<file path="config.mk">
export PLATFORM = ihp-sg13g2
export DESIGN_NAME = alu_seq
export DESIGN_NICKNAME = d
export VERILOG_FILES = /design/src/rtl/alu_seq.sv
export SDC_FILE = /design/constraint.sdc
export NUM_CORES = 1
export LEC_CHECK = 0
export CORE_MARGIN = 20
export CORE_UTILIZATION = 43
export DETAILED_ROUTE_END_ITERATION = 12
export DONT_BUFFER_PORTS = 1
export GPL_TIMING_DRIVEN = 0
export PLACE_DENSITY = 0.68
export SLEW_MARGIN = 0
export SYNTH_ARGS = -nofsm -noshare
export SYNTH_HDL_FRONTEND = slang
export SYNTH_SLANG_ARGS = --single-unit
export TNS_END_PERCENT = 1
</file>
<file path="constraint.sdc">
create_clock -name clk -period 1.35 [get_ports clk]
set_clock_uncertainty 0.1 [all_clocks]
set_input_delay 0.135 -clock clk [delete_from_list [all_inputs] [get_ports clk]]
set_output_delay 0.135 -clock clk [all_outputs]
set_load 0.02 [all_outputs]
</file>
<file path="src/rtl/alu_seq.sv">
// Byte-serial 8/16/24/32-bit ADD/AND/OR/XOR sequencer driving an external
// registered 8-bit ALU; results are captured one cycle behind each issue.
module alu_seq (
  input  logic        clk,
  input  logic        rst_n,
  input  logic        start,
  input  logic [1:0]  op,
  input  logic [1:0]  nbytes,
  input  logic [31:0] a,
  input  logic [31:0] b,
  output logic [31:0] result,
  output logic        carry_out,
  output logic        zero,
  output logic        busy,
  output logic        done,
  output logic [2:0]  alu_opcode,
  output logic [7:0]  alu_a,
  output logic [7:0]  alu_b,
  output logic        alu_enable,
  input  logic [7:0]  alu_out,
  input  logic        alu_carry
);

  typedef enum logic [1:0] {IDLE = 2'd0, ISSUE = 2'd1, CAPTURE = 2'd2} state_t;

  localparam logic [1:0] OP_ADD  = 2'b00;
  localparam logic [1:0] OP_AND  = 2'b01;
  localparam logic [1:0] OP_OR   = 2'b10;
  localparam logic [2:0] ALU_ADD = 3'b000;
  localparam logic [2:0] ALU_AND = 3'b100;
  localparam logic [2:0] ALU_OR  = 3'b101;
  localparam logic [2:0] ALU_XOR = 3'b110;
  localparam logic [2:0] ALU_ADC = 3'b111;

  state_t      state_reg, state_next;
  logic [1:0]  idx_reg, idx_next;
  logic [1:0]  op_reg, op_next;
  logic [1:0]  nbytes_reg, nbytes_next;
  logic [31:0] a_reg, a_next;
  logic [31:0] b_reg, b_next;
  logic [31:0] result_reg, result_next;
  logic        carry_reg, carry_next;
  logic        zero_reg, zero_next;
  logic        busy_reg, busy_next;
  logic        done_reg, done_next;

  logic [7:0]  a_byte [4];
  logic [7:0]  b_byte [4];
  logic [1:0]  cap_idx;
  logic [31:0] merged;
  logic [2:0]  opcode_sel;

  // The ALU output always belongs to the byte issued one cycle earlier.
  assign cap_idx = (state_reg == CAPTURE) ? nbytes_reg : idx_reg - 2'd1;

  genvar gi;
  generate
    for (gi = 0; gi < 4; gi++) begin : g_bytes
      localparam logic [1:0] K = gi;
      assign a_byte[gi]         = a_reg[8*gi +: 8];
      assign b_byte[gi]         = b_reg[8*gi +: 8];
      assign merged[8*gi +: 8]  = (cap_idx == K) ? alu_out : result_reg[8*gi +: 8];
    end
  endgenerate

  always_comb begin
    opcode_sel = ALU_XOR;
    case (op_reg)
      OP_ADD:  opcode_sel = (idx_reg == 2'd0) ? ALU_ADD : ALU_ADC;
      OP_AND:  opcode_sel = ALU_AND;
      OP_OR:   opcode_sel = ALU_OR;
      default: opcode_sel = ALU_XOR;
    endcase
  end

  always_comb begin
    state_next  = state_reg;
    idx_next    = idx_reg;
    op_next     = op_reg;
    nbytes_next = nbytes_reg;
    a_next      = a_reg;
    b_next      = b_reg;
    result_next = result_reg;
    carry_next  = carry_reg;
    zero_next   = zero_reg;
    busy_next   = busy_reg;
    done_next   = 1'b0;
    alu_enable  = 1'b0;
    alu_opcode  = 3'b000;
    alu_a       = 8'h00;
    alu_b       = 8'h00;
    case (state_reg)
      IDLE: begin
        if (start) begin
          op_next     = op;
          nbytes_next = nbytes;
          a_next      = a;
          b_next      = b;
          result_next = 32'h0;
          busy_next   = 1'b1;
          idx_next    = 2'd0;
          state_next  = ISSUE;
        end
      end
      ISSUE: begin
        alu_enable = 1'b1;
        alu_opcode = opcode_sel;
        alu_a      = a_byte[idx_reg];
        alu_b      = b_byte[idx_reg];
        if (idx_reg != 2'd0) result_next = merged;
        if (idx_reg == nbytes_reg) state_next = CAPTURE;
        else                       idx_next   = idx_reg + 2'd1;
      end
      CAPTURE: begin
        // idx_reg still points at the last byte, so the ALU inputs hold.
        alu_enable  = 1'b1;
        alu_opcode  = opcode_sel;
        alu_a       = a_byte[idx_reg];
        alu_b       = b_byte[idx_reg];
        result_next = merged;
        carry_next  = (op_reg == OP_ADD) ? alu_carry : 1'b0;
        zero_next   = (merged == 32'h0);
        busy_next   = 1'b0;
        done_next   = 1'b1;
        state_next  = IDLE;
      end
      default: state_next = IDLE;
    endcase
  end

  always_ff @(posedge clk or negedge rst_n) begin
    if (!rst_n) begin
      state_reg  <= IDLE;
      idx_reg    <= 2'd0;
      op_reg     <= 2'd0;
      nbytes_reg <= 2'd0;
      a_reg      <= 32'h0;
      b_reg      <= 32'h0;
      result_reg <= 32'h0;
      carry_reg  <= 1'b0;
      zero_reg   <= 1'b0;
      busy_reg   <= 1'b0;
      done_reg   <= 1'b0;
    end else begin
      state_reg  <= state_next;
      idx_reg    <= idx_next;
      op_reg     <= op_next;
      nbytes_reg <= nbytes_next;
      a_reg      <= a_next;
      b_reg      <= b_next;
      result_reg <= result_next;
      carry_reg  <= carry_next;
      zero_reg   <= zero_next;
      busy_reg   <= busy_next;
      done_reg   <= done_next;
    end
  end

  assign result    = result_reg;
  assign carry_out = carry_reg;
  assign zero      = zero_reg;
  assign busy      = busy_reg;
  assign done      = done_reg;

endmodule

</file>
==> out/metrics.cfg, run 1 <==
[outcome]
outcome=complete, but fails checks
violations=hold timing, fanout limit, setup timing

[clock_tree]
cts_made_buffers=17
h-tree-depth=4
cts_max_path_buffers=2
cts-root-buf=buf_8
postCtsHoldBufs=78
clock_latency_ps=300
clkTransAtPathRegs_ps=30
clock-sinks=108
cts_tree=built

[floorplan]
core-area_um2=21000
die-area_um2=34800
pin_count=136
floorplan.rows=38
nWellTaps=0
die_h_um=187
die_x_um=187
initial_utilization=0.440

[grt]
overflow=0
grt_util_all_layers=0.0806
grt_pass1_wl_mm=30.2
grt_max_degree=109
antenna_found_initial=0
grt_pass1_vias=3781

[sta]
fanout_violations=1
period_share=1.05
finalHoldViolCount=108
rsz0062_at_grt=true
worst_slew_pin_slew_ps=249
post-route-worst-setup-slack_ps=-67.7
finalSetupViolCount=15
slew_violations=0
relSlewSlack=0.901
post-route-min-period_ps=1420
fmax_mhz=705
fin_tns_setup_ps=-498
holdWs_ps=-156

[routing]
vias_per_cell=6.54
vias=3435
metal3_length_mm=9.28
ant_nets=0
post_drt_wl_per_cell_um=39.5
drc=0
drt-metal2-wl_mm=11.2
drt-total-wl_mm=20.7
route.metal4.wl_um=275
dr.pass1.iters=4
initialDrtViolationCount=207

[pwr]
power.leakage_nw=690
power.density_nw_per_um2=1260
ir_drop_uv=16100

[setup_path]
worst-path-buf-inv=5
timing.rr.start=idx_reg[0]
worstPathRequired_ps=1120
critical_path.top_delay_family=buffers and inverters
slowest_delay_ps=210
critPathKind=reg -> out
crit_cells=7
cpMaxStageDelayCell=mux4_1
cp_common_cell=buf_16
crit_fanout=8
end_kind=primary output
crit_path_start_kind=register
reg2regPathDepth=10
path_cells=buf_8 > buf_16 > buf_16 > buf_16 > buf_16 > mux4_1 > and2_2
critical_path_arrival_ps=1180
crit_start=idx_reg[0]

[yosys]
ys_warn_count=1
syn_nets=477
synth_area_um2=9250
synth-seq-area-share=0.572
netlist_instances=397
avgSynthCellArea_um2=23.3
synth_cell_type_count=34
synth-seq-cells=108
ys.flop_type=dfrbpq_1

[finish]
finish.net_count=603
area_delta_synth_final_pct=29.4
drive_gt1_frac=0.189
antennaDiodeCount=0

[placed_design]
place.gp.congestion=0.566
hpwlAfterDp_mm=14.5
dp_slack_ps=-752
io_buffer_count=0

[job]
drv_cap=0

[min_path]
hold_path_class=in -> async

where the power goes:
group / internal (mW) / switching (mW)
clock network: 1.78 / 0.900
registers: 6.37 / 0.858
logic: 3.08 / 2.03
per-layer routing:
metal	GRT usage	vias to the layer above	share of wire
Metal5	0	-	0
Metal4	0	0	0.013
Metal3	0.129	48	0.45
Metal2	0.202	1627	0.54
Metal1	-	1760	-
worst paths after layout:
kind,to,slack [ps]
worst max-delay path,alu_a[0],-70
worst min-delay path,b_reg[10],-160
worst max register to register,result[18],-10
worst min register to register,b_reg[19],210
max in group asynchronous,result[4],1240
min in group clk,zero,30
logic make-up after synthesis:
group / after synthesis / synth area share
DFF: 108 / 0.572
and+or+nand+nor: 102 / 0.103
muxes: 93 / 0.218
AOI/OAI and AO/OA: 53 / 0.0557
buffers and inverters: 39 / 0.0485
xor gates and xnor gates: 2 / 0.00314
Yosys cell counts (3+ instances only):
cell type	number	share of area
o21ai_1	37	0.036
dfrbpq_1	108	0.57
buf_2	14	0.014
buf_8	4	0.010
mux2_1	73	0.14
buf_4	10	0.016
mux4_1	16	0.066
mux2_2	4	0.0086
a21oi_1	4	0.0039
nand2_1	11	0.0086
nor4_1	7	0.0082
inv_1	7	0.0041
and2_1	22	0.022
nand2b_1	38	0.037
a22oi_1	6	0.0070
a21o_1	5	0.0069
nor2b_1	3	0.0029
nor2_1	7	0.0055
cells in the final DEF, fill, tap and decap left out, drive strengths merged, types with 8 or more instances in the layout:
master       instances
nor4                 8
and2                22
nand2b              39
mux2                77
nor2                 8
dfrbpq             108
o21ai               37
dlygate4sd3         78
inv                 13
nand2               13
buf                 76
mux4                16
cell type report:
cell class / count / area, um2
plain buffers: 28 / 508
inverters: 9 / 67.1
multi-input cells: 250 / 3570
flip-flops and latches: 108 / 5300
fillers: 1014 / 9060
clock buffers: 17 / 749
repair buffers: 109 / 1760
clock inverters: 4 / 21.8
repair_timing:
action / CTS / global route
endpoints found under the hold margin: 211 / 108
setup endpoints to repair: 79 / 97
resized for setup: 65 / 18
pin swaps: 5 / 12
setup buffers: 9 / 10
metrics by stage:
| stage | hold slack (ps) | instance area (um2) | total power, mW | instances | utilization |
|---|---|---|---|---|---|
| 3_5_place_dp | 151 | 9350 | 11.6 | 411 | 0.445 |
| 6_report | -156 | 12000 | 15.0 | 525 | 0.569 |
| 2_1_floorplan | 132 | 9250 | 10.5 | 397 | - |
| 5_1_grt | -154 | 12000 | 15.7 | 525 | 0.569 |
| 3_3_place_gp | 157 | 9250 | 11.3 | 397 | 0.440 |
| 4_1_cts | -134 | 11900 | 15.1 | 518 | 0.564 |
Note: power is estimated with default switching activity, not from simulation.
==> inputs of run 2 (changes only) <==
--- a/config.mk
+++ b/config.mk
@@ -5,6 +5,7 @@
 export SDC_FILE = /design/constraint.sdc
 export NUM_CORES = 1
 export LEC_CHECK = 0
+export CORE_ASPECT_RATIO = 0.5
 export CORE_MARGIN = 20
 export CORE_UTILIZATION = 43
 export DETAILED_ROUTE_END_ITERATION = 12
==> run 2 against run 1 <==
The run ends with fanout limit, setup timing unresolved. Total power grew 0.77%. Critical path depth stayed put. Flip-flop and latch count did not move. Sequential power barely moved. Clock power about the same. Final cell count up 0.19%. Hold slack improved by 220 ps. Cell area grew 1.3%. Global-route usage fell by 0.44 points. Via count is essentially flat. Largest cell class unchanged.
==> out/metrics.cfg, run 2 (synthesis results as in run 1) <==
[setup_path]
worstPathRequired_ps=1120  ; about the same
crit_path_start_kind=register
critPathKind=reg -> out
end_kind=primary output
cp_common_cell=buf_16
r2r_setup_slack_ps=0  ; about the same
reg2reg_to=zero
reg2regPathDepth=6  ; -4
cpMaxStageDelayCell=mux4_1
critical_path.top_delay_family=buffers and inverters
path_cells=buf_8 > buf_16 > buf_16 > buf_8 > buf_16 > mux4_1 > and2_2
crit_fanout=8  ; unchanged
worst-path-buf-inv=5  ; unchanged
timing.rr.start=state_reg[0]
slowest_delay_ps=210  ; about the same
critical_path_arrival_ps=1200  ; +20 ps

[routing]
vias=3437  ; +0.058%
drc=0  ; unchanged
drt-total-wl_mm=20.5  ; -0.87%
dr.pass1.iters=4  ; unchanged
vias_per_cell=6.53  ; -0.13%
initialDrtViolationCount=153  ; -26%
ant_nets=0  ; unchanged
post_drt_wl_per_cell_um=39.1  ; -1.1%

[clock_tree]
cts_made_buffers=17  ; unchanged
clock_latency_ps=300  ; about the same
clkTransAtPathRegs_ps=30  ; about the same
clock-sinks=108  ; unchanged
cts_tree=built
cts_max_path_buffers=2  ; unchanged
h-tree-depth=4  ; unchanged
cts-root-buf=buf_8

[finish]
antennaDiodeCount=0  ; unchanged
post-route-util=0.596  ; +0.0273
regArea_um2=5300  ; unchanged
most-common-layout-cells=dfrbpq_1, dlygate4sd3_1, mux2_1
multiInputGateArea_um2=3560  ; -0.10%
stdcell_count=526  ; +0.19%
postLayoutCellArea_um2=12100  ; +1.3%
fill_cells=939  ; -7.4%
final_common_cell=dfrbpq_1
finish.net_count=604  ; +0.17%
area_delta_synth_final_pct=31.1
drive_gt1_frac=0.196  ; +0.00725

[pwr]
power.density_nw_per_um2=1250  ; -0.54%
clockPowerShare=0.179  ; about the same
p_sw_frac=0.254  ; +0.00192
power.leakage_nw=643  ; -6.8%
p_int_mw=11.3  ; +0.51%
power.total_mw=15.1  ; +0.77%
combPwrFrac=0.343  ; +0.002
seqPwrFrac=0.478  ; -0.003
ir_drop_uv=20800  ; +29%
p_sw_mw=3.85  ; +1.5%

[placed_design]
place.gp.congestion=0.511  ; -9.6%
dp_cells=411  ; unchanged
io_buffer_count=0  ; unchanged
dp_slack_ps=-683  ; +68.5 ps
hpwlAfterDp_mm=14.0  ; -3.6%
place_area_um2=9350  ; unchanged

[sta]
period_share=1.06  ; +0.0116
worst_slew_pin_slew_ps=259  ; +10.4 ps
slew_violations=0  ; unchanged
fmax_mhz=698  ; -1.1%
post-route-min-period_ps=1430  ; +15.6 ps
finalHoldViolCount=0  ; -100%
fanout_violations=4  ; +3
finalSetupViolCount=15  ; unchanged
rsz0062_at_grt=true
post-route-worst-setup-slack_ps=-83.4  ; -15.6 ps
relSlewSlack=0.897  ; -0.00415

[floorplan]
floorplan.rows=26  ; -32%
core-area_um2=20300  ; -3.3%
pin_count=136  ; unchanged
die-area_um2=35500  ; +2.0%
die_h_um=144  ; -23%
die_x_um=247  ; +33%
initial_utilization=0.455  ; +0.0151
nWellTaps=0  ; unchanged

[outcome]
outcome=complete, but fails checks
violations=fanout limit, setup timing

[job]
drv_cap=0  ; unchanged

[min_path]
whs_path_depth=5
min_from=alu_out[7]
hold-path-endpoint=zero
hold_path_class=in -> reg

[grt]
overflow=0  ; unchanged
grt_pass1_wl_mm=29.5  ; -2.3%
grt_max_degree=109  ; unchanged
antenna_found_initial=0  ; unchanged
grt_pass1_vias=3687  ; -2.5%
grt_util_all_layers=0.0763  ; -0.00436

==> run 2: cell type report <==
class | count | area share
clock buffer | 17 | 0.0618
multi-input combinational | 250 | 0.294
inverter | 9 | 0.00554
clock inverter | 4 | 0.00180
sequential | 108 | 0.437
timing repair buffer | 111 | 0.162
buffer | 27 | 0.0382
==> run 2: worst max-delay path by stage <==
stage,startpoint,slack (ps),depth (start not counted),end
6_report,idx_reg[0],-80,7,alu_a[3]
5_1_grt,state_reg[0],-160,9,alu_a[3]
4_1_cts,state_reg[0],-210,11,alu_a[3]
3_5_place_dp,state_reg[0],-680,12,alu_a[3]
3_3_place_gp,state_reg[0],-30,9,alu_a[0]
2_1_floorplan,state_reg[0],180,9,alu_a[0]
==> run 2: stage by stage <==
stage               setup TNS [ps]  hold slack, ps
global placement              -153             152
floorplan                        0             132
global route                 -3330            78.3
finish                        -760            64.5
detailed placement          -17430             152
CTS                          -3140            -141
==> run 2: repair_timing <==
item,in CTS,in global routing
hold buffers,78,4
hold endpoints to repair,211,60
setup buffers,10,6
setup endpoints to repair,76,101
resized for setup,62,23
pin swaps,3,5
cloned,0,0
==> run 2: power groups by stage <==
stage | logic, mW | registers [mW] | clock network (mW)
final | 5.20 | 7.24 | 2.71
after floorplan | 3.47 | 7.00 | 0
after CTS | 5.02 | 7.22 | 2.76
after global placement | 4.10 | 7.23 | 0
after global routing | 5.57 | 7.36 | 2.86
after detailed placement | 4.24 | 7.25 | 0
==> run 2: worst min-delay path: stages <==
cell and delay (ps):
inv_1 30, o21ai_1 40, a221oi_1 80, nand4_1 50, o21ai_1 80
==> run 2: metal layers <==
layer   global-route usage  vias up  routed length, um
Metal3               0.112       74               8490
Metal1                   -     1760                  -
Metal4                   0        0                405
Metal5                   0        -                  0
Metal2               0.206     1603              11700
==> inputs of run 3 (changes only) <==
--- a/config.mk
+++ b/config.mk
@@ -7,12 +7,13 @@
 export LEC_CHECK = 0
 export CORE_ASPECT_RATIO = 0.5
 export CORE_MARGIN = 20
-export CORE_UTILIZATION = 43
+export CORE_UTILIZATION = 60
 export DETAILED_ROUTE_END_ITERATION = 12
 export DONT_BUFFER_PORTS = 1
 export GPL_TIMING_DRIVEN = 0
-export PLACE_DENSITY = 0.68
-export SLEW_MARGIN = 0
+export PLACE_DENSITY = 0.88
+export SKIP_LAST_GASP = 1
+export SLEW_MARGIN = 15
 export SYNTH_ARGS = -nofsm -noshare
 export SYNTH_HDL_FRONTEND = slang
 export SYNTH_SLANG_ARGS = --single-unit
==> run 3 against run 2 <==
Die area is 23% lower. The flow finishes with violations (hold timing, fanout limit, setup timing). Routed wire length grew 1.5%. Final cell count is 0.38% lower. Total power decreased by 0.64%. Combinational power down 2%. Utilization increased by 22 points. Fmax decreased by 0.33%.
==> out/metrics.cfg, run 3 (synthesis results as in run 1) <==
[outcome]
outcome=complete, but fails checks
violations=hold timing, fanout limit, setup timing

[routing]
initialDrtViolationCount=244  ; +59%
drt-total-wl_mm=20.9  ; +1.5%
vias_per_cell=7.00  ; +7.1%
vias=3666  ; +6.7%
drc=0  ; unchanged
ant_nets=0  ; unchanged
post_drt_wl_per_cell_um=39.8  ; +1.9%
dr.pass1.iters=4  ; unchanged

[clock_tree]
clock-sinks=108  ; unchanged
clkTransAtPathRegs_ps=30  ; about the same
cts_tree=built
cts_made_buffers=17  ; unchanged
clock_latency_ps=290  ; about the same
cts_max_path_buffers=2  ; unchanged
cts-root-buf=buf_8
h-tree-depth=4  ; unchanged

[min_path]
hold_path_class=in -> async

[pwr]
power.density_nw_per_um2=1270  ; +1.6%
power.leakage_nw=305  ; -53%
power.total_mw=15.0  ; -0.64%
ir_drop_uv=21200  ; +1.8%

[grt]
grt_pass1_vias=3866  ; +4.9%
use_metal3=0.148  ; +0.0360
top_usage_layer=Metal2
grt_pass1_wl_mm=30.7  ; +4.3%
metal2_usage=0.268  ; +0.0619
grt_use_metal4=0  ; unchanged
grt_max_degree=109  ; unchanged
antenna_found_initial=0  ; unchanged
grt_util_all_layers=0.100  ; +0.0240
overflow=0  ; unchanged

[sta]
relSlewSlack=0.753  ; -0.143
fanout_violations=2  ; -2
fmax_mhz=695  ; -0.33%
holdWs_ps=-143  ; -207 ps
finalSetupViolCount=65  ; +50
post-route-min-period_ps=1440  ; +4.76 ps
period_share=1.07  ; +0.00353
slew_violations=0  ; unchanged
rsz0062_at_grt=true
worst_slew_pin_slew_ps=618  ; +359 ps
finalHoldViolCount=85  ; +85
post-route-worst-setup-slack_ps=-88.1  ; -4.76 ps

[placed_design]
dp_cells=411  ; unchanged
place.gp.congestion=0.535  ; +4.7%
hpwlAfterDp_mm=13.8  ; -1.6%
io_buffer_count=0  ; unchanged

[setup_path]
end_kind=primary output
critPathKind=reg -> out
crit_path_start_kind=register
critical_path_arrival_ps=1200  ; about the same
crit_fanout=8  ; unchanged
worstPathRequired_ps=1120  ; about the same
reg2regPathDepth=9  ; +3

[finish]
area_delta_synth_final_pct=28.3
stdcell_count=524  ; -0.38%
drive_gt1_frac=0.153  ; -0.0431
most-common-layout-cells=dfrbpq_1, dlygate4sd3_1, mux2_1
antennaDiodeCount=0  ; unchanged
finish.net_count=602  ; -0.33%
final_common_cell=dfrbpq_1

[floorplan]
die-area_um2=27500  ; -23%
core-area_um2=14600  ; -28%
die_x_um=216  ; -13%
die_h_um=128  ; -11%
initial_utilization=0.635  ; +0.180
nWellTaps=0  ; unchanged
floorplan.rows=22  ; -15%
pin_count=136  ; unchanged

[job]
drv_cap=0  ; unchanged

run 3: what timing repair did:
item | 4_1_cts | 5_1_grt
pin swaps | 5 | 4
hold buffers | 78 | 1
setup buffers | 10 | 8
gates resized for setup | 45 | 15
hold endpoints to repair | 211 | 23
endpoints found under the setup margin | 68 | 105
run 3: final cells by class:
class | count | area, um2
Multi-Input combinational cell | 250 | 3530
Sequential cell | 108 | 5290
Buffer | 27 | 470
Clock buffer | 17 | 749
Fill cell | 437 | 2710
Inverter | 9 | 67.1
Timing Repair Buffer | 109 | 1720
Clock inverter | 4 | 21.8
run 3: path summary, 6_finish.rpt:
| path | slack [ps] | end | startpoint |
|---|---|---|---|
| worst max-delay path | -90 | alu_a[5] | idx_reg[0] |
| worst min-delay path | -140 | a_reg[9] | rst_n |
| worst max register to register | -60 | a_reg[23] | state_reg[0] |
| worst min register to register | 220 | b_reg[7] | b_reg[7] |
| max in group asynchronous | 340 | a_reg[1] | rst_n |
| min in group clk | 40 | zero | alu_out[7] |
run 3: stage by stage:
stage / TNS, ps / util / worst slack, ps / cell area [um2]
2_1_floorplan: 0 / - / 184 / 9250
3_3_place_gp: 0 / 0.635 / 6.50 / 9250
3_5_place_dp: -15400 / 0.642 / -645 / 9350
5_1_grt: -9150 / 0.814 / -142 / 11900
4_1_cts: -5010 / 0.807 / -188 / 11800
6_report: -1910 / 0.814 / -88.1 / 11900
run 3: critical path: stages, from the launching register on:
cell      delay (ps)
dfrbpq_1         180
buf_8             80
buf_16            70
buf_16            70
buf_16            70
buf_16            80
mux4_1           200
and2_2           150
run 3: report_power, final:
part	total (mW)	internal, mW	switching [mW]
registers	7.28	6.37	0.913
clock network	2.69	1.78	0.912
logic	5.07	2.98	2.09
total	15.0	11.1	3.92
run 3: metal layers:
layer	share of wire	wire length [um]
Metal2	0.57	11800
Metal3	0.42	8670
Metal4	0.018	366
Metal5	0	0
